This design was run with a modified .lib file in place of the original IHP SG13G2 PDK's. Gate delays, capacitances and power were changed (see the excerpt below), so these are not the results of the original IHP SG13G2. The PDK's .lef, .gds and wire RC files are unchanged.

--- config.mk ---
export PLATFORM = ihp-sg13g2
export DESIGN_NAME = music_box_sequencer
export DESIGN_NICKNAME = d
export VERILOG_FILES = /design/src/rtl/music_box_sequencer.sv
export SDC_FILE = /design/constraint.sdc
export NUM_CORES = 1
export LEC_CHECK = 0
export BUFFER_PORTS_ARGS = -buffer_cell sg13g2_buf_2
export CAP_MARGIN = 20
export CELL_PAD_IN_SITES_DETAIL_PLACEMENT = 1
export CELL_PAD_IN_SITES_GLOBAL_PLACEMENT = 1
export CORE_ASPECT_RATIO = 1.1
export CORE_MARGIN = 20
export CORE_UTILIZATION = 40
export CTS_BUF_LIST = sg13g2_buf_16
export DETAILED_ROUTE_END_ITERATION = 10
export LIB_FILES = /design/modified/sg13g2_stdcell_typ_1p20V_25C.lib
export PLACE_DENSITY_LB_ADDON = 0.1
export SLEW_MARGIN = 25
export SYNTH_ARGS = -nofsm -noshare
export SYNTH_HDL_FRONTEND = slang
export SYNTH_SLANG_ARGS = --single-unit
export TNS_END_PERCENT = 20
--- constraint.sdc ---
create_clock -name clk -period 2 [get_ports clk]
set_input_delay 0.4 -clock clk [delete_from_list [all_inputs] [get_ports clk]]
set_output_delay 0.4 -clock clk [all_outputs]
set_load 0.005 [all_outputs]
--- src/rtl/music_box_sequencer.sv ---
// Music box playback sequencer.
// Walks a song's note table in ROM and drives the tone generator.
module music_box_sequencer #(
  parameter int TICKS_PER_UNIT = 1500000,
  parameter int GAP_TICKS      = 120000,
  parameter int LOOP           = 1
) (
  input  logic       clk,
  input  logic       rst,
  input  logic       play,
  input  logic       stop,
  input  logic [1:0] song_sel,
  output logic [6:0] rom_addr,
  input  logic [7:0] rom_data,
  output logic [4:0] note_code,
  output logic       tone_en,
  output logic       playing,
  output logic       paused,
  output logic       song_done
);

  typedef enum logic [2:0] {
    IDLE, FETCH, LOAD, PLAY, GAP, PAUSED
  } state_t;

  localparam logic [23:0] TICK_MAX =
    24'(TICKS_PER_UNIT - 1);
  localparam logic [23:0] TICK_END =
    24'(TICKS_PER_UNIT - GAP_TICKS - 1);
  localparam bit HAS_GAP = (GAP_TICKS != 0);
  localparam bit LOOPS   = (LOOP != 0);

  state_t      state;
  logic        resume_gap;
  logic [1:0]  song_q;
  logic [4:0]  idx;
  logic [23:0] tick;
  logic [2:0]  units;
  logic        last_tick;

  assign rom_addr  = {song_q, idx};
  assign last_tick = (units == 3'd0) && (tick == TICK_END);

  // Playback FSM with note timing and registered outputs
  always_ff @(posedge clk) begin
    song_done <= 1'b0;
    if (rst) begin
      state      <= IDLE;
      resume_gap <= 1'b0;
      song_q     <= 2'd0;
      idx        <= 5'd0;
      tick       <= 24'd0;
      units      <= 3'd0;
      note_code  <= 5'd0;
      tone_en    <= 1'b0;
      playing    <= 1'b0;
      paused     <= 1'b0;
    end else if (stop) begin
      state     <= IDLE;
      idx       <= 5'd0;
      note_code <= 5'd0;
      tone_en   <= 1'b0;
      playing   <= 1'b0;
      paused    <= 1'b0;
    end else begin
      unique case (state)
        IDLE: begin
          if (play) begin
            song_q  <= song_sel;
            idx     <= 5'd0;
            state   <= FETCH;
            playing <= 1'b1;
          end
        end
        FETCH: state <= LOAD;
        LOAD: begin
          if (rom_data[7:5] == 3'd0) begin
            if (LOOPS && idx != 5'd0) begin
              idx   <= 5'd0;
              state <= FETCH;
            end else begin
              state     <= IDLE;
              idx       <= 5'd0;
              note_code <= 5'd0;
              tone_en   <= 1'b0;
              playing   <= 1'b0;
              song_done <= !LOOPS;
            end
          end else begin
            note_code <= rom_data[4:0];
            tone_en   <= (rom_data[4:0] != 5'd0);
            tick      <= 24'd0;
            units     <= rom_data[7:5] - 3'd1;
            state     <= PLAY;
          end
        end
        PLAY: begin
          if (last_tick) begin
            tone_en <= 1'b0;
            if (!HAS_GAP) begin
              idx   <= idx + 5'd1;
              state <= FETCH;
            end else begin
              tick       <= tick + 24'd1;
              resume_gap <= 1'b1;
              if (play) begin
                state   <= PAUSED;
                playing <= 1'b0;
                paused  <= 1'b1;
              end else begin
                state <= GAP;
              end
            end
          end else begin
            if (tick == TICK_MAX) begin
              tick  <= 24'd0;
              units <= units - 3'd1;
            end else begin
              tick <= tick + 24'd1;
            end
            if (play) begin
              state      <= PAUSED;
              resume_gap <= 1'b0;
              tone_en    <= 1'b0;
              playing    <= 1'b0;
              paused     <= 1'b1;
            end
          end
        end
        GAP: begin
          if (tick == TICK_MAX) begin
            idx   <= idx + 5'd1;
            state <= FETCH;
          end else begin
            tick <= tick + 24'd1;
            if (play) begin
              state      <= PAUSED;
              resume_gap <= 1'b1;
              playing    <= 1'b0;
              paused     <= 1'b1;
            end
          end
        end
        PAUSED: begin
          if (play) begin
            state   <= resume_gap ? GAP : PLAY;
            tone_en <= !resume_gap && (note_code != 5'd0);
            playing <= 1'b1;
            paused  <= 1'b0;
          end
        end
        default: state <= IDLE;
      endcase
    end
  end

endmodule

--- ihp-sg13g2_excerpts/config.mk ---
# Some lines of ihp-sg13g2/config.mk
# The design's config.mk overrides what is set with ?=.
export DONT_USE_CELLS += \
sg13g2_lgcp_1 \
sg13g2_sighold \
sg13g2_slgcp_1 \
sg13g2_dfrbp_2
export IO_PLACER_V ?= Metal2
export IO_PLACER_H ?= Metal3
export MIN_ROUTING_LAYER    ?= Metal2
export MAX_ROUTING_LAYER    ?= Metal5
--- ihp-sg13g2_excerpts/tech.lef ---
# Some lines of ihp-sg13g2/lef/sg13g2_tech.lef
LAYER Metal1
  TYPE ROUTING ;
  DIRECTION HORIZONTAL ;
  PITCH 0.42 ;
  WIDTH 0.16 ;
END Metal1
LAYER Metal2
  TYPE ROUTING ;
  DIRECTION VERTICAL ;
  PITCH 0.48 ;
  WIDTH 0.20 ;
END Metal2
LAYER Metal3
  TYPE ROUTING ;
  DIRECTION HORIZONTAL ;
  PITCH 0.42 ;
  WIDTH 0.20 ;
END Metal3
LAYER Metal4
  TYPE ROUTING ;
  DIRECTION VERTICAL ;
  PITCH 0.48 ;
  WIDTH 0.20 ;
END Metal4
LAYER Metal5
  TYPE ROUTING ;
  DIRECTION HORIZONTAL ;
  PITCH 0.42 ;
  WIDTH 0.20 ;
END Metal5
# Some lines of ihp-sg13g2/lef/sg13g2_stdcell.lef
SITE CoreSite
  CLASS CORE ;
  SIZE 0.48 BY 3.78 ;
END CoreSite
--- ihp-sg13g2_excerpts/setRC.tcl ---
# Some lines of ihp-sg13g2/setRC.tcl
# Resistance in kohm and capacitance in pF, per um of wire. Final timing uses extracted values instead.
set_layer_rc -layer Metal2 -resistance 2.53519E-03 -capacitance 1.69121E-04
set_layer_rc -layer Metal3 -resistance 1.54329E-03 -capacitance 1.82832E-04
set_layer_rc -layer Metal4 -resistance 6.31424E-04 -capacitance 1.66454E-04
set_layer_rc -layer Metal5 -resistance 6.84051E-04 -capacitance 8.57431E-05
set_wire_rc -signal -resistance 2.07259E-03 -capacitance 1.73072E-04
set_wire_rc -clock -resistance 2.48603E-03 -capacitance 1.44812E-04
--- ihp-sg13g2_excerpts/modified/cells.lib ---
/* modified .lib (not the original values) */
/* Excerpt of the modified library that the flow read. Cells: for some kinds of gate, the type with
   the most total area after synthesis (run 1). It also covers part of the worst setup path after
   synthesis (run 1). Some of that path's arcs have their delay table, with only the index points
   near the path's slews and loads. Of an arc's conditions, only those that set its delay on the
   path are kept. The other tables are samples, cut to their first index points. Everything else is
   left out. */
/* /design/modified/sg13g2_stdcell_typ_1p20V_25C.lib (modified) */
library (sg13g2_stdcell_typ_1p20V_25C) {
  delay_model : table_lookup;
  capacitive_load_unit (1,pf);
  leakage_power_unit : "1pW";
  time_unit : "1ns";
  voltage_unit : "1V";
  input_threshold_pct_fall : 50;
  input_threshold_pct_rise : 50;
  nom_voltage : 1.2;
  output_threshold_pct_fall : 50;
  output_threshold_pct_rise : 50;
  slew_lower_threshold_pct_fall : 20;
  slew_lower_threshold_pct_rise : 20;
  slew_upper_threshold_pct_fall : 80;
  slew_upper_threshold_pct_rise : 80;
  power_lut_template (POWER_7x7ds1) {
    variable_1 : input_transition_time;
    variable_2 : total_output_net_capacitance;
  }
  lu_table_template (TIMING_DELAY_7x7ds1) {
    variable_1 : input_net_transition;
    variable_2 : total_output_net_capacitance;
  }
  power_lut_template (passive_POWER_7x1ds1) {
    variable_1 : input_transition_time;
  }
  cell (sg13g2_a21o_1) {
    area : 12.7008;
    pin (X) {
      direction : "output";
      function : "((A1*A2)+B1)";
      max_capacitance : 0.3;
      timing () {
        related_pin : "A2";
        timing_sense : positive_unate;
        timing_type : combinational;
        when : "!B1";
        cell_fall (TIMING_DELAY_7x7ds1) {
          index_1 ("0.0186, 0.0966, 0.174");
          index_2 ("0.001, 0.0234");
          values ( \
            "0.0925088, 0.15183", \
            "0.12126, 0.181187", \
            "0.141269, 0.202462" \
          );
        }
      }
    }
    pin (A1) {
      direction : "input";
      capacitance : 0.00274476;
      rise_capacitance : 0.00273708;
      fall_capacitance : 0.00275244;
    }
    pin (A2) {
      direction : "input";
      capacitance : 0.00283541;
      rise_capacitance : 0.0028799;
      fall_capacitance : 0.00279091;
    }
    pin (B1) {
      direction : "input";
      capacitance : 0.00265795;
      rise_capacitance : 0.00272292;
      fall_capacitance : 0.00259298;
    }
  }
  cell (sg13g2_a21oi_1) {
    area : 9.072;
    cell_leakage_power : 191.177;
    pin (Y) {
      direction : "output";
      function : "!((A1*A2)+B1)";
      max_capacitance : 0.3;
    }
    pin (A1) {
      direction : "input";
      capacitance : 0.00304406;
      rise_capacitance : 0.00301578;
      fall_capacitance : 0.00307234;
    }
    pin (A2) {
      direction : "input";
      capacitance : 0.00307998;
      rise_capacitance : 0.00312678;
      fall_capacitance : 0.00303319;
    }
    pin (B1) {
      direction : "input";
      capacitance : 0.00290707;
      rise_capacitance : 0.00297829;
      fall_capacitance : 0.00283587;
    }
  }
  cell (sg13g2_and2_1) {
    area : 9.072;
    cell_leakage_power : 151.371;
    pin (X) {
      direction : "output";
      function : "(A*B)";
      max_capacitance : 0.3;
      timing () {
        related_pin : "A";
        timing_sense : positive_unate;
        timing_type : combinational;
        cell_rise (TIMING_DELAY_7x7ds1) {
          index_1 ("0.0186, 0.0966");
          index_2 ("0.001, 0.0234");
          values ( \
            "0.0596677, 0.121574", \
            "0.0886385, 0.151421" \
          );
        }
      }
    }
    pin (A) {
      direction : "input";
      capacitance : 0.0022883;
      rise_capacitance : 0.00228993;
      fall_capacitance : 0.00228667;
    }
    pin (B) {
      direction : "input";
      capacitance : 0.00228251;
      rise_capacitance : 0.00233055;
      fall_capacitance : 0.00223447;
    }
  }
  cell (sg13g2_buf_1) {
    area : 7.2576;
    cell_leakage_power : 173.198;
    pin (X) {
      direction : "output";
      function : "A";
      max_capacitance : 0.3;
      timing () {
        related_pin : "A";
        timing_sense : positive_unate;
        timing_type : combinational;
        cell_fall (TIMING_DELAY_7x7ds1) {
          index_1 ("0.0186, 0.0966, 0.174");
          index_2 ("0.001, 0.0234, 0.039");
          values ( \
            "0.0368888, 0.0755237, 0.0999418", \
            "0.0598369, 0.0994952, 0.123959", \
            "0.0737947, 0.114425, 0.138965" \
          );
        }
      }
    }
    pin (A) {
      direction : "input";
      capacitance : 0.00285187;
      rise_capacitance : 0.00288884;
      fall_capacitance : 0.0028149;
    }
  }
  cell (sg13g2_dfrbpq_1) {
    area : 48.9888;
    cell_leakage_power : 1031.24;
    pin (Q) {
      direction : "output";
      function : "IQ";
      max_capacitance : 0.3;
      timing () {
        related_pin : "CLK";
        timing_sense : non_unate;
        timing_type : rising_edge;
        cell_rise (TIMING_DELAY_7x7ds1) {
          index_1 ("0.0186, 0.0966");
          index_2 ("0.001, 0.0234, 0.039");
          values ( \
            "0.106292, 0.150658, 0.180113", \
            "0.13184, 0.176597, 0.206131" \
          );
        }
      }
    }
    pin (CLK) {
      direction : "input";
      capacitance : 0.00365598;
      rise_capacitance : 0.00391954;
      fall_capacitance : 0.00334848;
      internal_power () {
        rise_power (passive_POWER_7x1ds1) {
          index_1 ("0.0186, 0.0966, 0.174");
          values ( \
            "0.00640714, 0.00618309, 0.0061984" \
          );
        }
      }
    }
    pin (D) {
      direction : "input";
      capacitance : 0.0018739;
      rise_capacitance : 0.00186058;
      fall_capacitance : 0.00188723;
    }
    pin (RESET_B) {
      direction : "input";
      capacitance : 0.00671439;
      rise_capacitance : 0.0067275;
      fall_capacitance : 0.00670346;
    }
    ff (IQ,IQN) {
      clear : "RESET_B'";
      clocked_on : "CLK";
      next_state : "D";
    }
  }
  cell (sg13g2_inv_1) {
    area : 5.4432;
    cell_leakage_power : 120.336;
    pin (Y) {
      direction : "output";
      function : "!(A)";
      max_capacitance : 0.3;
      timing () {
        related_pin : "A";
        timing_sense : negative_unate;
        timing_type : combinational;
        cell_rise (TIMING_DELAY_7x7ds1) {
          index_1 ("0.0186, 0.0966, 0.174");
          index_2 ("0.001, 0.0234, 0.039");
          values ( \
            "0.0143953, 0.0594278, 0.0896959", \
            "0.0278834, 0.0891653, 0.120639", \
            "0.0346215, 0.112721, 0.147866" \
          );
        }
      }
    }
    pin (A) {
      direction : "input";
      capacitance : 0.00289612;
      rise_capacitance : 0.00294839;
      fall_capacitance : 0.00284387;
    }
  }
  cell (sg13g2_mux2_1) {
    area : 18.144;
    cell_leakage_power : 497.605;
    pin (X) {
      direction : "output";
      function : "(!S*A0)+(S*A1)";
      max_capacitance : 0.3;
      timing () {
        related_pin : "A0";
        timing_sense : positive_unate;
        timing_type : combinational;
        cell_rise (TIMING_DELAY_7x7ds1) {
          index_1 ("0.0186, 0.0966");
          index_2 ("0.001, 0.0234");
          values ( \
            "0.0513233, 0.0972002", \
            "0.0743939, 0.120487" \
          );
        }
      }
    }
    pin (A0) {
      direction : "input";
      capacitance : 0.00266933;
      rise_capacitance : 0.00271009;
      fall_capacitance : 0.00262856;
    }
    pin (A1) {
      direction : "input";
      capacitance : 0.00276923;
      rise_capacitance : 0.00280982;
      fall_capacitance : 0.00272863;
    }
    pin (S) {
      direction : "input";
      capacitance : 0.0048483;
      rise_capacitance : 0.00489273;
      fall_capacitance : 0.00480387;
    }
  }
  cell (sg13g2_nand4_1) {
    area : 10.8864;
    cell_leakage_power : 152.925;
    pin (Y) {
      direction : "output";
      function : "!(A*B*C*D)";
      max_capacitance : 0.3;
      timing () {
        related_pin : "A";
        timing_sense : negative_unate;
        timing_type : combinational;
        cell_rise (TIMING_DELAY_7x7ds1) {
          index_1 ("0.0186, 0.0966");
          index_2 ("0.001, 0.0234");
          values ( \
            "0.0193506, 0.0644342", \
            "0.037293, 0.0951386" \
          );
        }
      }
    }
    pin (A) {
      direction : "input";
      capacitance : 0.00272748;
      rise_capacitance : 0.00275735;
      fall_capacitance : 0.0026976;
    }
    pin (B) {
      direction : "input";
      capacitance : 0.00285982;
      rise_capacitance : 0.00295163;
      fall_capacitance : 0.00276801;
    }
    pin (C) {
      direction : "input";
      capacitance : 0.00287762;
      rise_capacitance : 0.0029815;
      fall_capacitance : 0.00277373;
    }
    pin (D) {
      direction : "input";
      capacitance : 0.00284937;
      rise_capacitance : 0.00296521;
      fall_capacitance : 0.00273355;
    }
  }
  cell (sg13g2_nor2_1) {
    area : 7.2576;
    cell_leakage_power : 197.358;
    pin (Y) {
      direction : "output";
      function : "!(A+B)";
      max_capacitance : 0.3;
      timing () {
        related_pin : "A";
        timing_sense : negative_unate;
        timing_type : combinational;
        cell_rise (TIMING_DELAY_7x7ds1) {
          index_1 ("0.0186, 0.0966");
          index_2 ("0.001, 0.0234");
          values ( \
            "0.050757, 0.20923", \
            "0.0793888, 0.246888" \
          );
        }
      }
      internal_power () {
        related_pin : "B";
        rise_power (POWER_7x7ds1) {
          index_1 ("0.0186, 0.0966");
          index_2 ("0.001, 0.0234, 0.039");
          values ( \
            "0.00203968, 0.00242118, 0.00242347", \
            "0.00196351, 0.00218989, 0.00222233" \
          );
        }
      }
    }
    pin (A) {
      direction : "input";
      capacitance : 0.00364882;
      rise_capacitance : 0.00361462;
      fall_capacitance : 0.00368302;
    }
    pin (B) {
      direction : "input";
      capacitance : 0.00350287;
      rise_capacitance : 0.00359132;
      fall_capacitance : 0.00341441;
    }
  }
  cell (sg13g2_nor3_1) {
    area : 9.072;
    pin (Y) {
      direction : "output";
      function : "!(A+B+C)";
      max_capacitance : 0.3;
      timing () {
        related_pin : "A";
        timing_sense : negative_unate;
        timing_type : combinational;
        cell_rise (TIMING_DELAY_7x7ds1) {
          index_1 ("0.0186, 0.0966");
          index_2 ("0.001, 0.0234");
          values ( \
            "0.0928876, 0.333478", \
            "0.123831, 0.366611" \
          );
        }
      }
      timing () {
        related_pin : "B";
        timing_sense : negative_unate;
        timing_type : combinational;
        cell_fall (TIMING_DELAY_7x7ds1) {
          index_1 ("0.3294, 0.6408");
          index_2 ("0.001, 0.0234");
          values ( \
            "0.111895, 0.256349", \
            "0.145248, 0.350029" \
          );
        }
      }
    }
    pin (A) {
      direction : "input";
      capacitance : 0.00361318;
      rise_capacitance : 0.00356416;
      fall_capacitance : 0.00366218;
    }
    pin (B) {
      direction : "input";
      capacitance : 0.00362671;
      rise_capacitance : 0.00361518;
      fall_capacitance : 0.00363826;
    }
    pin (C) {
      direction : "input";
      capacitance : 0.00347851;
      rise_capacitance : 0.00357142;
      fall_capacitance : 0.00338561;
    }
  }
  cell (sg13g2_o21ai_1) {
    area : 9.072;
    cell_leakage_power : 235.55;
    pin (Y) {
      direction : "output";
      function : "!((A1+A2)*B1)";
      max_capacitance : 0.3;
      timing () {
        related_pin : "A1";
        timing_sense : negative_unate;
        timing_type : combinational;
        cell_rise (TIMING_DELAY_7x7ds1) {
          index_1 ("0.0186, 0.0966");
          index_2 ("0.001, 0.0234");
          values ( \
            "0.0447838, 0.14983", \
            "0.0638834, 0.171541" \
          );
        }
      }
    }
    pin (A1) {
      direction : "input";
      capacitance : 0.00300068;
      rise_capacitance : 0.00308312;
      fall_capacitance : 0.00291824;
    }
    pin (A2) {
      direction : "input";
      capacitance : 0.00297313;
      rise_capacitance : 0.00313951;
      fall_capacitance : 0.00280676;
    }
    pin (B1) {
      direction : "input";
      capacitance : 0.00285657;
      rise_capacitance : 0.00293666;
      fall_capacitance : 0.00277648;
    }
  }
  cell (sg13g2_or3_1) {
    area : 12.7008;
    cell_leakage_power : 154.842;
    pin (X) {
      direction : "output";
      function : "(A+B+C)";
      max_capacitance : 0.3;
      timing () {
        related_pin : "A";
        timing_sense : positive_unate;
        timing_type : combinational;
        cell_rise (TIMING_DELAY_7x7ds1) {
          index_1 ("0.0186, 0.0966, 0.174");
          index_2 ("0.001, 0.0234, 0.039");
          values ( \
            "0.0781132, 0.159958, 0.212847", \
            "0.127585, 0.209907, 0.262748", \
            "0.161219, 0.244863, 0.297658" \
          );
        }
      }
    }
    pin (A) {
      direction : "input";
      capacitance : 0.00306119;
      rise_capacitance : 0.00307368;
      fall_capacitance : 0.00304872;
    }
    pin (B) {
      direction : "input";
      capacitance : 0.0029826;
      rise_capacitance : 0.00302597;
      fall_capacitance : 0.00293924;
    }
    pin (C) {
      direction : "input";
      capacitance : 0.00283563;
      rise_capacitance : 0.00294928;
      fall_capacitance : 0.002722;
    }
  }
  cell (sg13g2_tiehi) {
    area : 7.2576;
    cell_leakage_power : 137.617;
    pin (L_HI) {
      direction : "output";
      function : "1";
    }
  }
  cell (sg13g2_xor2_1) {
    area : 14.5152;
    cell_leakage_power : 292.011;
    pin (X) {
      direction : "output";
      function : "(A^B)";
      max_capacitance : 0.3;
      timing () {
        related_pin : "A";
        timing_sense : non_unate;
        timing_type : combinational;
        cell_rise (TIMING_DELAY_7x7ds1) {
          index_1 ("0.0186, 0.0966, 0.174");
          index_2 ("0.001, 0.0234");
          values ( \
            "0.0405211, 0.13156", \
            "0.0602643, 0.154399", \
            "0.0723465, 0.173625" \
          );
        }
      }
      internal_power () {
        related_pin : "B";
        rise_power (POWER_7x7ds1) {
          index_1 ("0.0186, 0.0966");
          index_2 ("0.001, 0.0234");
          values ( \
            "0.00578881, 0.00544772", \
            "0.00522111, 0.00517589" \
          );
        }
      }
    }
    pin (A) {
      direction : "input";
      capacitance : 0.00769866;
      rise_capacitance : 0.00779029;
      fall_capacitance : 0.00760702;
    }
    pin (B) {
      direction : "input";
      capacitance : 0.00688172;
      rise_capacitance : 0.00699047;
      fall_capacitance : 0.00677296;
    }
  }
}
(results with the modified .lib)
# Word level (Yosys, flattened, before mapping)
# Index checks and enable logic that the tools add are counted.
# W data, S select, Z words.
[op_classes] n_reduce_logical=28 multipliers=0 n_lt_le_gt_ge=0 n_bitwise=1 add_sub_neg=4 n_shift=0 muxes=42 n_eq_ne=21 div_mod_pow=0
[ops] cell="$mux W24" n=4
[ops] cell="$pmux W24 S3" n=1
[ops] cell="$eq A24 B21 Y1 const B" n=2
[ops] cell="$mux W3" n=10
[ops] cell="$mux W5" n=5
[ops] cell="$add A24 B1 Y24 const B" n=1
[ops] cell="$ne A2 B2 Y1 const B" n=11
[ops] cell="$pmux W3 S6" n=1
[ops] cell="$mux W1" n=15
[ops] cell="$pmux W5 S3" n=1
[ops] cell="$reduce_and A5 Y1" n=3
[ops] cell="$reduce_bool A5 Y1" n=3
[ops] cell="$reduce_and A4 Y1" n=3
[ops] cell="$reduce_bool A3 Y1" n=4
[ops] cell="$logic_not A3 Y1" n=3
[ops] cell="$eq A3 B2 Y1 const B" n=2
[ops] cell="$eq A3 B3 Y1 const B" n=2
[ops] cell="$ne A3 B3 Y1 const B" n=2
[ops] cell="$pmux W1 S3" n=2
[ops] cell="$pmux W3 S2" n=1
[ops] cell="$reduce_and A3 Y1" n=2
[ops] cell="$sub A3 B1 Y3 const B" n=2
[ops] cell="$add A5 B1 Y5 const B" n=1
[ops] cell="$pmux W1 S4" n=1
[ops] cell="other kinds (10)" n=14
[word_totals] reg_bits=46 latchBits=0 n_memories=0 output_inout_bits=16 elab_cells=106 mem_bits_rw=0 rom_bits=0 in_bits=14

# Depth between registers and ports, before layout
# Gate-level depths: netlist (run 1).
[depth] ltp_word=4 mapped_depth=8 mapped_depth_nobuf=6

# Least setup slack after synthesis (run 1)
# OpenSTA, ideal clock, no wires.
[synth_timing] path_type="in2reg" from="in rom_data[7]" to="reg tick[10]" setup_slack_ps=634 required_ps=1915 setup_time_ps=85 n_path_buf=1 cell_stages=5 t_arrival_ps=1281 path_cell_list="nor3_1 nor3_1 a21o_1 buf_1 nor2_1"
[synth_between] elab_chain_len=3
[synth_rtl] item="start: declaration" line_no="14" source="input logic [7:0] rom_data,"
[synth_rtl] item="$logic_not A3 Y1" line_no="77" source="if (rom_data[7:5] == 3'd0) begin"
[synth_rtl] item="$ne A2 B2 Y1 (no source line)"
[synth_rtl] item="$reduce_and A4 Y1 (no source line)"
[synth_rtl] item="end signal: assignment" line_no="104" source="tick <= tick + 24'd1;"
[synth_rtl] item="end signal: assignment" line_no="119" source="tick <= tick + 24'd1;"
[synth_rtl] item="end signal: assignment" line_no="135" source="tick <= tick + 24'd1;"
[synth_rtl] item="end: declaration" line_no="37" source="logic [23:0] tick;"
# Every way passes these cells.
# A chain may end at the register's enable or synchronous reset.

# Worst setup path in the final report (run 1)
[layout_timing] from="reg tick[9]" to="reg tick[19]"
[layout_between] elab_chain_len=4 elab_cells_between_ends=10 cone_classes="1 x add/sub; 3 x eq/ne; 4 x mux; 2 x reduce/logical"
[layout_rtl] item="$add A24 B1 Y24 (tied with other cells)" line_no="104, 119, 135"
[layout_rtl] item="$mux W24 or $logic_and A1 B1 Y1 (tied branches)" line_no="115, 42"
[layout_rtl] item="$mux W24" line_no="98" source="if (last_tick) begin"
[layout_rtl] item="$pmux W24 S3" line_no="66" source="unique case (state)"
# Parallel ways exist; a longest one is shown, timed or not. The select of a mux whose other input is x is not followed.

# Use of the excerpt's cells after synthesis (run 1)
[synth_cells_by_type] cell="dfrbpq_1" n=46 total_area_um2=2253.5
[synth_cells_by_type] cell="nor2_1" n=35 total_area_um2=254.0
[synth_cells_by_type] cell="xor2_1" n=16 total_area_um2=232.2
[synth_cells_by_type] cell="a21oi_1" n=25 total_area_um2=226.8
[synth_cells_by_type] cell="nand4_1" n=17 total_area_um2=185.1
[synth_cells_by_type] cell="o21ai_1" n=19 total_area_um2=172.4
[synth_cells_by_type] cell="nor3_1" n=13 total_area_um2=117.9
[synth_cells_by_type] cell="and2_1" n=11 total_area_um2=99.8
[synth_cells_by_type] cell="or3_1" n=7 total_area_um2=88.9
[synth_cells_by_type] cell="buf_1" n=12 total_area_um2=87.1
[synth_cells_by_type] cell="mux2_1" n=4 total_area_um2=72.6
[synth_cells_by_type] cell="a21o_1" n=5 total_area_um2=63.5
[synth_cells_by_type] cell="inv_1" n=8 total_area_um2=43.5
[synth_cells_by_type] cell="tiehi" n=1 total_area_um2=7.3
[synth_cells_by_type] cell="types not in the excerpt (22)" n=117 total_area_um2=1240.7
[synth_cells_by_type] cell="total" n=336 total_area_um2=5145.3

# Cell delays on the worst setup path before layout (run 1)
# OpenSTA, ideal clock, no wires.
[synth_launch] path_type="in2reg" input_arrival_ns=0.4000
[synth_path_arcs] cell="nor3_1" arc="A->Y" edges="fall->rise" input_transition_ns=0.0000 load_cap_pF=0.0196 cell_delay_ns=0.2847
[synth_path_arcs] cell="nor3_1" arc="B->Y" edges="rise->fall" input_transition_ns=0.3355 load_cap_pF=0.0218 cell_delay_ns=0.2480
[synth_path_arcs] cell="a21o_1" arc="A2->X" edges="fall->fall" input_transition_ns=0.1734 load_cap_pF=0.0102 cell_delay_ns=0.1662
[synth_path_arcs] cell="buf_1" arc="A->X" edges="fall->fall" input_transition_ns=0.0461 load_cap_pF=0.0351 cell_delay_ns=0.1023
[synth_path_arcs] cell="nor2_1" arc="A->Y" edges="fall->rise" input_transition_ns=0.0804 load_cap_pF=0.0019 cell_delay_ns=0.0798
[synth_capture] t_arrival_ns=1.2810 required_ns=1.9148 setup_slack_ns=0.6338

(results with the modified .lib)
==> results of run 1 <==
-- routing by layer --
layer	vias up	global-route usage	part of all wire	routed length, µm
Metal4	0	0	0.016	170
Metal2	1167	0.173	0.58	6230
Metal3	26	0.0933	0.41	4360
Metal5	-	0	0	0
Metal1	1376	-	-	-
-- power by group through the flow --
stage          registers, W  logic (W)  clock network (W)
2_1_floorplan      0.000736  0.0000546                  0
3_3_place_gp       0.000736  0.0000830                  0
3_5_place_dp       0.000737  0.0000839                  0
4_1_cts            0.000732  0.0000844           0.000893
5_1_grt            0.000733  0.0000970           0.000921
6_report           0.000733  0.0000855           0.000871
-- cell type report --
cell class / count / area share
Clock buffer: 9 / 0.0661
Clock inverter: 2 / 0.00176
Multi-Input combinational cell: 265 / 0.437
Timing Repair Buffer: 51 / 0.0682
Inverter: 8 / 0.00705
Sequential cell: 46 / 0.365
Tie cell: 47 / 0.0553
-- sequential cells by signal (all words and copies together) (netlist names) --
name and count:
idx 5, note_code 5, paused 1, playing 1, resume_gap 1, song_q 2, state 3, tick 24
tone_en 1, units 3
-- cell families after synthesis --
kind of cell	after synthesis	share of synthesized area
AND/OR/NAND/NOR	177	0.327
AO/OA/AOI/OAI	62	0.120
flip-flops	46	0.438
buffers and inverters	23	0.0356
XOR/XNOR	22	0.0621
multiplexers	4	0.0141
other	2	0.00282
-- worst register-to-register path, stage delays in order (launching register included) --
cell	delay (ps)
dfrbpq_1	150
nor2b_1	130
nand4_1	230
or4_2	440
buf_1	110
nand3_1	40
buf_1	120
or3_1	130
a21oi_1	60
-- layout by cell type (no fill, tap or decap) --
| cell | instances |
|---|---|
| tielo | 1 |
| dfrbpq_1 | 46 |
| nand3_1 | 19 |
| nor2_2 | 8 |
| mux2_1 | 4 |
| nor2_1 | 35 |
| and4_1 | 4 |
| nor4_1 | 7 |
| inv_1 | 10 |
| or4_2 | 1 |
| a21oi_1 | 25 |
| or2_2 | 1 |
| and2_1 | 11 |
| and3_1 | 1 |
| or2_1 | 5 |
| buf_2 | 28 |
| xor2_1 | 16 |
| or4_1 | 3 |
| nor4_2 | 3 |
| nor2b_1 | 7 |
| a22oi_1 | 9 |
| nand2_1 | 23 |
| a21o_2 | 1 |
| a21o_1 | 5 |
| o21ai_1 | 19 |
| nand3b_1 | 3 |
| buf_16 | 9 |
| a21oi_2 | 1 |
| buf_1 | 23 |
| tiehi | 46 |
| nand4_1 | 17 |
| nand2b_1 | 9 |
| a221oi_1 | 2 |
| or3_1 | 7 |
| xnor2_1 | 6 |
| nor3_1 | 13 |
-- worst paths after layout --
path                            slack [ps]                    end  cells after the start
worst max register to register         510  tick[19]$_SDFFE_PP0P_                      8
worst min-delay path                   210   playing$_SDFFE_PP0P_                      2
worst max-delay path                   510  tick[19]$_SDFFE_PP0P_                      8
worst min register to register         210   playing$_SDFFE_PP0P_                      2
-- metrics by stage --
step	total power (W)	std cells
5_1_grt	0.00175	428
3_3_place_gp	0.000819	417
4_1_cts	0.00171	428
6_report	0.00169	428
3_5_place_dp	0.000820	417
2_1_floorplan	0.000790	381
==> results.json, run 1 <==
{
  "max_cap_violations": 0,
  "grt_use_total": 0.0643,
  "period_minus_slack_ps": 1490,
  "io_pins": 30,
  "r2r_start": "tick[9]$_SDFFE_PP0P_",
  "dp_slack_ps": 437,
  "crit_chain": "nor2b_1 -> nand4_1 -> or4_2 -> buf_1 -> nand3_1 -> buf_1 -> or3_1 -> a21oi_1",
  "p_int_w": 0.00128,
  "drv_fanout": 0,
  "die_w_um": 148,
  "critPathMaxFanout": 8,
  "grt_start_max_net_pins": 9,
  "swShare": 0.241,
  "crit_top_cell": "buf_1",
  "clk_pin_slew_ps": 20,
  "cts_resized": 0,
  "cts.path.max_buffers": 2,
  "setup_slack_ps": 515,
  "worst_clock_skew_ps": 1.71,
  "finalSetupViolCount": 0,
  "relSlewSlack": 0.802,
  "hp-class": "register to register",
  "fin_nets": 442,
  "fp.dieH_um": 159,
  "vdd_drop_max_mv": 5.88,
  "grt_pass1_wl_um": 17500,
  "finalHoldViolCount": 0,
  "syn_area_per_cell_um2": 15.3,
  "crit_buf_inv": 2,
  "register_area_um2": 2250,
  "holdBufCountCts": 0,
  "critPathLaunch": "tick[9]$_SDFFE_PP0P_",
  "syn_inst": 336,
  "power_density_nw_per_um2": 274,
  "clk-insertion-delay-late_ps": 120,
  "finalInstanceArea_um2": 6170,
  "n_fill_cell": 839,
  "postCtsSetupRepairBufs": 0,
  "synthesis.area_um2": 5150,
  "tightest_slew_ps": 497,
  "synth.area.top_cells": "dfrbpq_1 44%, nor2_1 4.9%, xor2_1 4.5%",
  "finalSetupTns_ps": 0,
  "vias": 2569,
  "gr-total-overflow": 0,
  "synth_flop_cell": "dfrbpq_1",
  "multiInputGateArea_um2": 2690,
  "status": "completed",
  "start_util": 0.422,
  "htreeDepth": 3,
  "cp.required_ps": 2030,
  "rsz0062_at_grt": "no",
  "grt_pass1_vias": 2802,
  "clkPwrFrac": 0.516,
  "seqPwrFrac": 0.434,
  "placed_cell_area_um2": 5750,
  "fin_crit_sh": 0.743,
  "numCtsBuffers": 9,
  "drv_slew": 0,
  "cts_tree": "built",
  "hold_ws_ps": 210,
  "tapCellCount": 0,
  "ys_ff_latch": 46,
  "cp_slowest_cell": "or4_2",
  "fp.coreArea_um2": 12200,
  "utilization": 0.506,
  "yosys.area.top_type": "dfrbpq_1",
  "antenna_found_initial": 0,
  "ys_warn_count": 1,
  "dr.pass1.iters": 4,
  "cpLargestDelayFamily": "simple AND/OR/NAND/NOR gates",
  "detail-route-antenna-nets": 0,
  "arrival_ps": 1510,
  "place_congestion": 0.489,
  "place_hpwl_um": 8650,
  "wl_per_cell_um": 25.1,
  "drt_iter0_drc": 109,
  "drc_errors": 0,
  "power.switching_w": 0.000408,
  "num_rows": 30,
  "synthMostInstantiatedCell": "dfrbpq_1",
  "startpoint_type": "register",
  "routed_wl_um": 10800,
  "via_per_inst": 6.00,
  "antenna_cells": 0,
  "root_buffer": "buf_16",
  "cpPeakStageDelay_ps": 440,
  "portBuffers": 28,
  "drive_gt1_frac": 0.121,
  "cellLeakagePower_nw": 829,
  "synth_top_area_frac": 0.438,
  "cts.sinks": 46,
  "p_comb_frac": 0.051,
  "hold_path.startpoint": "playing$_SDFFE_PP0P_",
  "dieArea_um2": 23500,
  "netlist_top_cells_count": "46 x dfrbpq_1, 35 x nor2_1, 25 x a21oi_1",
  "worstSetupPathType": "register to register",
  "max_freq_ghz": 0.673,
  "syn_to_final_growth_pct": 20.0,
  "synth_cell_type_count": 36,
  "end_kind": "register",
  "seq_area_frac_synth": 0.438
}
No activity file was read; power rests on OpenSTA's default activity.
==> inputs of run 2 (changes only) <==
==> constraint.sdc (replaced) <==
create_clock -name clk -period 1.32 [get_ports clk]
set_input_delay 0.264 -clock clk [delete_from_list [all_inputs] [get_ports clk]]
set_output_delay 0.264 -clock clk [all_outputs]
set_load 0.005 [all_outputs]
(results with the modified .lib)
==> run 2 against run 1 <==
Against the previous run:
- sequential power is 51% higher
- setup slack worse by 460 ps
- fmax is 18% higher
- die area stayed put
- utilization is 1.8 points higher
- combinational power is 56% higher
- final area is 3.6% higher
- clock skew is 0.75 ps higher
- sequential cell count stayed put
- non-clock buffer count is 24 higher
- clock power is 53% higher
- count of clock-buffer cells in the layout stayed put
- highest routed layer unchanged
==> results.json, run 2 (same netlist as run 1, synthesis figures left out) <==
{
  "status": "completed",
  "vias": 2687,
  "fin_nets": 466,
  "cellLeakagePower_nw": 776,
  "cp.required_ps": 1350,
  "grt_start_max_net_pins": 9,
  "tapCellCount": 0,
  "cts.path.max_buffers": 2,
  "dieArea_um2": 23500,
  "syn_to_final_growth_pct": 24.3,
  "final_cell_mix": "46 x dfrbpq_1, 46 x tiehi, 40 x buf_1",
  "htreeDepth": 3,
  "vdd_drop_max_mv": 6.99,
  "stdcell_count": 452,
  "largest_register": "tick",
  "cts.sinks": 46,
  "grt_pass1_wl_um": 18000,
  "max_cap_violations": 0,
  "root_buffer": "buf_16",
  "antenna_cells": 0,
  "largest_register_ffs": 24,
  "hold_ws_ps": 210,
  "cts_tree": "built",
  "drc_errors": 0,
  "portBuffers": 28,
  "detail-route-antenna-nets": 0,
  "crit_chain": "and4_2 -> nand2_1 -> or4_2 -> buf_4 -> a21o_1 -> or3_1 -> a21oi_1",
  "wl_per_cell_um": 24.9,
  "drt_iter0_drc": 115,
  "drv_fanout": 0,
  "cpPeakStageDelay_ps": 310,
  "fin_crit_sh": 0.955,
  "arrival_ps": 1290,
  "rsz0062_at_grt": "yes",
  "dr.pass1.iters": 4,
  "startpoint_type": "register",
  "antenna_found_initial": 0,
  "hp-class": "register to register",
  "place_inst": 436,
  "critPathMaxFanout": 6,
  "max_freq_ghz": 0.793,
  "holdBufCountCts": 0,
  "die_w_um": 148,
  "wl_metal2_um": 6480,
  "highest_layer": "Metal4",
  "cp_slowest_cell": "or4_2",
  "routed_wl_um": 11300,
  "dr_wl_metal3_um": 4490,
  "drive_gt1_frac": 0.146,
  "finalSetupViolCount": 0,
  "relSlewSlack": 0.901,
  "finalHoldViolCount": 0,
  "worstSetupPathType": "register to register",
  "numCtsBuffers": 9,
  "place_congestion": 0.496,
  "place_hpwl_um": 8970,
  "drv_slew": 0,
  "period_minus_slack_ps": 1260,
  "fp.dieH_um": 159,
  "top_regs": "tick: 24 flops, idx: 5 flops, note_code: 5 flops",
  "clk-insertion-delay-late_ps": 120,
  "grt_pass1_vias": 2792,
  "utilization": 0.525,
  "power_density_nw_per_um2": 403,
  "via_per_inst": 5.94,
  "start_util": 0.422,
  "grt_use_total": 0.0673,
  "tightest_slew_ps": 247,
  "worst_clock_skew_ps": 2.47,
  "wl_metal4_um": 279,
  "fp.coreArea_um2": 12200,
  "end_kind": "register",
  "r2r_slack_ps": 60,
  "clk_pin_slew_ps": 20,
  "num_rows": 30,
  "gr-total-overflow": 0,
  "io_pins": 30
}
==> run 2: changes by cell type in the layout (fill, tap and decap cells not counted) <==
cell and change:
buf_1 +17, buf_2 +4, buf_4 +3, nor2b_1 -3, nor2b_2 +3, and4_1 -2
and4_2 +2, nor2_1 -2, nor2_2 +2
==> run 2: where the power goes <==
part	internal (W)	switching (W)
Combinational	0.0000383	0.0000946
Clock	0.000799	0.000531
Sequential	0.00110	0.00000624
Total	0.00194	0.000632
==> run 2: per-stage QoR <==
step	total power (W)	setup slack, ps	TNS, ps	cell area, µm²
after detailed placement	0.00125	7.86	0	5910
after global placement	0.00124	48.8	0	5910
final	0.00258	59.4	0	6400
after CTS	0.00260	7.49	0	6330
after global routing	0.00267	-19.8	-44.5	6400
after floorplan	0.00120	32.7	0	5470
==> run 2: repair_timing <==
item                                    4_1_cts  5_1_grt
setup buffers                                 0        5
endpoints found under the setup margin        0       10
gates resized for setup                       0        7
==> run 2: critical path: cells and delay by family (launching register included) <==
kind                   cells  cell delay, ps
DFF                        1             140
and+or+nand+nor            4             760
buffers and inverters      1              70
AOI/OAI and AO/OA          2             200
==> run 2: final cells by class <==
cell class                 instances  area [µm²]
clock buffer                       9         408
clock inverter                     2        10.9
fill                             868        5800
inverter                           8        43.5
multi-input combinational        265        2720
sequential                        46        2250
tie                               47         341
timing repair buffer              75         624
==> run 2: path summary, 6_finish.rpt <==
path                                           start  cells past startpoint              endpoint
worst max-delay path            tick[2]$_SDFFE_PP0P_                      7   idx[4]$_SDFFE_PP0P_
worst min-delay path            playing$_SDFFE_PP0P_                      2  playing$_SDFFE_PP0P_
worst max register to register  tick[2]$_SDFFE_PP0P_                      7   idx[4]$_SDFFE_PP0P_
worst min register to register  playing$_SDFFE_PP0P_                      2  playing$_SDFFE_PP0P_
==> run 2: metal layers <==
| metal | track usage | vias to the layer above |
|---|---|---|
| Metal5 | 0 | - |
| Metal4 | 0 | 0 |
| Metal3 | 0.0963 | 38 |
| Metal2 | 0.183 | 1226 |
| Metal1 | - | 1423 |
==> inputs of run 3 (changes only) <==
--- a/config.mk
+++ b/config.mk
@@ -11,7 +11,7 @@
 export CELL_PAD_IN_SITES_GLOBAL_PLACEMENT = 1
 export CORE_ASPECT_RATIO = 1.1
 export CORE_MARGIN = 20
-export CORE_UTILIZATION = 40
+export CORE_UTILIZATION = 43
 export CTS_BUF_LIST = sg13g2_buf_16
 export DETAILED_ROUTE_END_ITERATION = 10
 export LIB_FILES = /design/modified/sg13g2_stdcell_typ_1p20V_25C.lib
(results with the modified .lib)
==> run 3 against run 2 <==
Against the previous run:
- critical endpoint is now units[0]$_SDFFE_PP0P_
- highest routed layer unchanged
- clock power about the same
- largest power group unchanged
- setup slack better by 1.1 ps
- largest cell class unchanged
- global-route usage up 0.32 points
- routed wire length about the same
==> results.json, run 3 (same netlist as run 1, synthesis figures left out) <==
{
  "num_rows": 29,
  "hold_path.startpoint": "playing$_SDFFE_PP0P_",
  "place_hpwl_um": 9000,
  "placed_cell_area_um2": 5940,
  "utilization": 0.561,
  "critPathMaxFanout": 6,
  "dieArea_um2": 22300,
  "root_buffer": "buf_16",
  "period_minus_slack_ps": 1260,
  "antenna_cells": 0,
  "cpLargestDelayFamily": "simple AND/OR/NAND/NOR gates",
  "drv_fanout": 0,
  "tapCellCount": 0,
  "routed_wl_um": 11300,
  "worst_clock_skew_ps": 2.26,
  "dr_wl_metal3_um": 4430,
  "wl_per_cell_um": 25.1,
  "cts_tree": "built",
  "tightest_slew_ps": 282,
  "fp.coreArea_um2": 11400,
  "seqPwrFrac": 0.432,
  "arrival_ps": 1290,
  "rr_endpoint": "units[0]$_SDFFE_PP0P_",
  "place_congestion": 0.519,
  "drc_errors": 0,
  "cts.sinks": 46,
  "fin_crit_sh": 0.954,
  "vdd_drop_max_mv": 7.59,
  "die_w_um": 144,
  "crit_buf_inv": 1,
  "end_kind": "register",
  "dr.pass1.iters": 4,
  "power.switching_w": 0.000630,
  "p_comb_frac": 0.053,
  "drt_iter0_drc": 179,
  "largest_register_ffs": 24,
  "swShare": 0.245,
  "grt_start_max_net_pins": 9,
  "max_cap_violations": 0,
  "drv_slew": 0,
  "crit_top_cell": "nor4_2",
  "r2r_slack_ps": 60,
  "vias": 2710,
  "status": "completed",
  "wl_metal2_um": 6570,
  "hold_depth": 2,
  "start_util": 0.453,
  "max_freq_ghz": 0.794,
  "fin_nets": 463,
  "cts.path.max_buffers": 2,
  "largest_register": "tick",
  "min_to": "playing$_SDFFE_PP0P_",
  "power_density_nw_per_um2": 404,
  "portBuffers": 28,
  "clk-insertion-delay-late_ps": 120,
  "crit_chain": "and4_1 -> nand2_1 -> nor4_2 -> buf_1 -> a21oi_2 -> nor4_2 -> nor4_1",
  "finalHoldViolCount": 0,
  "top_regs": "tick: 24 flops, idx: 5 flops, note_code: 5 flops",
  "final_cell_mix": "46 x dfrbpq_1, 46 x tiehi, 37 x buf_1",
  "htreeDepth": 3,
  "wl_metal4_um": 254,
  "io_pins": 30,
  "fp.dieH_um": 155,
  "drive_gt1_frac": 0.136,
  "worstRegToRegCells": 7,
  "finalSetupViolCount": 0,
  "gr-total-overflow": 0,
  "clkPwrFrac": 0.516,
  "via_per_inst": 6.04,
  "finalSetupTns_ps": 0,
  "startpoint_type": "register",
  "cp.required_ps": 1350,
  "cp_slowest_cell": "and4_1",
  "detail-route-antenna-nets": 0,
  "clk_pin_slew_ps": 20,
  "grt_pass1_vias": 2810,
  "cpPeakStageDelay_ps": 230,
  "hp-class": "register to register",
  "p_int_w": 0.00194,
  "cellLeakagePower_nw": 659,
  "rsz0062_at_grt": "no",
  "worstSetupPathType": "register to register",
  "relSlewSlack": 0.887,
  "hold_ws_ps": 220,
  "grt_pass1_wl_um": 17800,
  "r2r_start": "tick[2]$_SDFFE_PP0P_",
  "grt_use_total": 0.0705,
  "finalInstanceArea_um2": 6370,
  "antenna_found_initial": 0,
  "numCtsBuffers": 9,
  "syn_to_final_growth_pct": 23.8
}
[run 3: cell count changes in the layout (fill, tap and decap cells not counted), sizes merged]
cell  previous run  this run
buf             84        81
[run 3: worst max path at each step]
stage / startpoint / to / slack, ps / cells after the start
2_1_floorplan: tick[9]$_SDFFE_PP0P_ / tick[5]$_SDFFE_PP0P_ / 30 / 7
3_3_place_gp: rom_data[5] / tick[10]$_SDFFE_PP0P_ / -30 / 8
3_5_place_dp: rom_data[5] / tick[2]$_SDFFE_PP0P_ / -60 / 8
4_1_cts: tick[2]$_SDFFE_PP0P_ / units[0]$_SDFFE_PP0P_ / 60 / 7
5_1_grt: tick[2]$_SDFFE_PP0P_ / resume_gap$_SDFFE_PP0P_ / 4 / 6
6_report: tick[2]$_SDFFE_PP0P_ / units[0]$_SDFFE_PP0P_ / 60 / 7
[run 3: worst reg2reg max path, delay by kind of cell (launching register included)]
family,cells,stage delay (ps)
simple gates,5,770
buf+inv,1,150
flops,1,140
compound gates,1,110
[run 3: per-stage QoR]
stage | cells | power [W] | setup WS (ps)
after floorplan | 381 | 0.00120 | 32.7
after global placement | 438 | 0.00125 | -30.5
after detailed placement | 438 | 0.00125 | -60.3
after CTS | 449 | 0.00260 | 63.7
after global routing | 449 | 0.00268 | 3.72
final | 449 | 0.00257 | 60.5
[run 3: power by group through the flow]
stage	combinational, W	clock (W)	sequential (W)
global placement	0.000129	0	0.00112
finish	0.000135	0.00133	0.00111
global route	0.000153	0.00141	0.00111
detailed placement	0.000132	0	0.00112
CTS	0.000133	0.00135	0.00111
floorplan	0.0000827	0	0.00111
[run 3: layout make-up]
type	instances	area, µm²
fill	790	4990
multi-input combinational	265	2700
sequential	46	2250
timing repair buffer	72	611
clock buffer	9	408
tie	47	341
inverter	8	43.5
clock inverter	2	10.9
[run 3: metal layers]
metal   global-route usage  share of wire  up-vias
Metal5                   0              0        -
Metal4                   0          0.023        0
Metal1                   -              -     1410
Metal3              0.0969           0.39       51
Metal2               0.199           0.58     1249
[run 3: what timing repair did]
action                     CTS  global route
gates resized for setup      0             2
hold buffers                 0             0
setup endpoints to repair    0             9
setup buffers                0             0
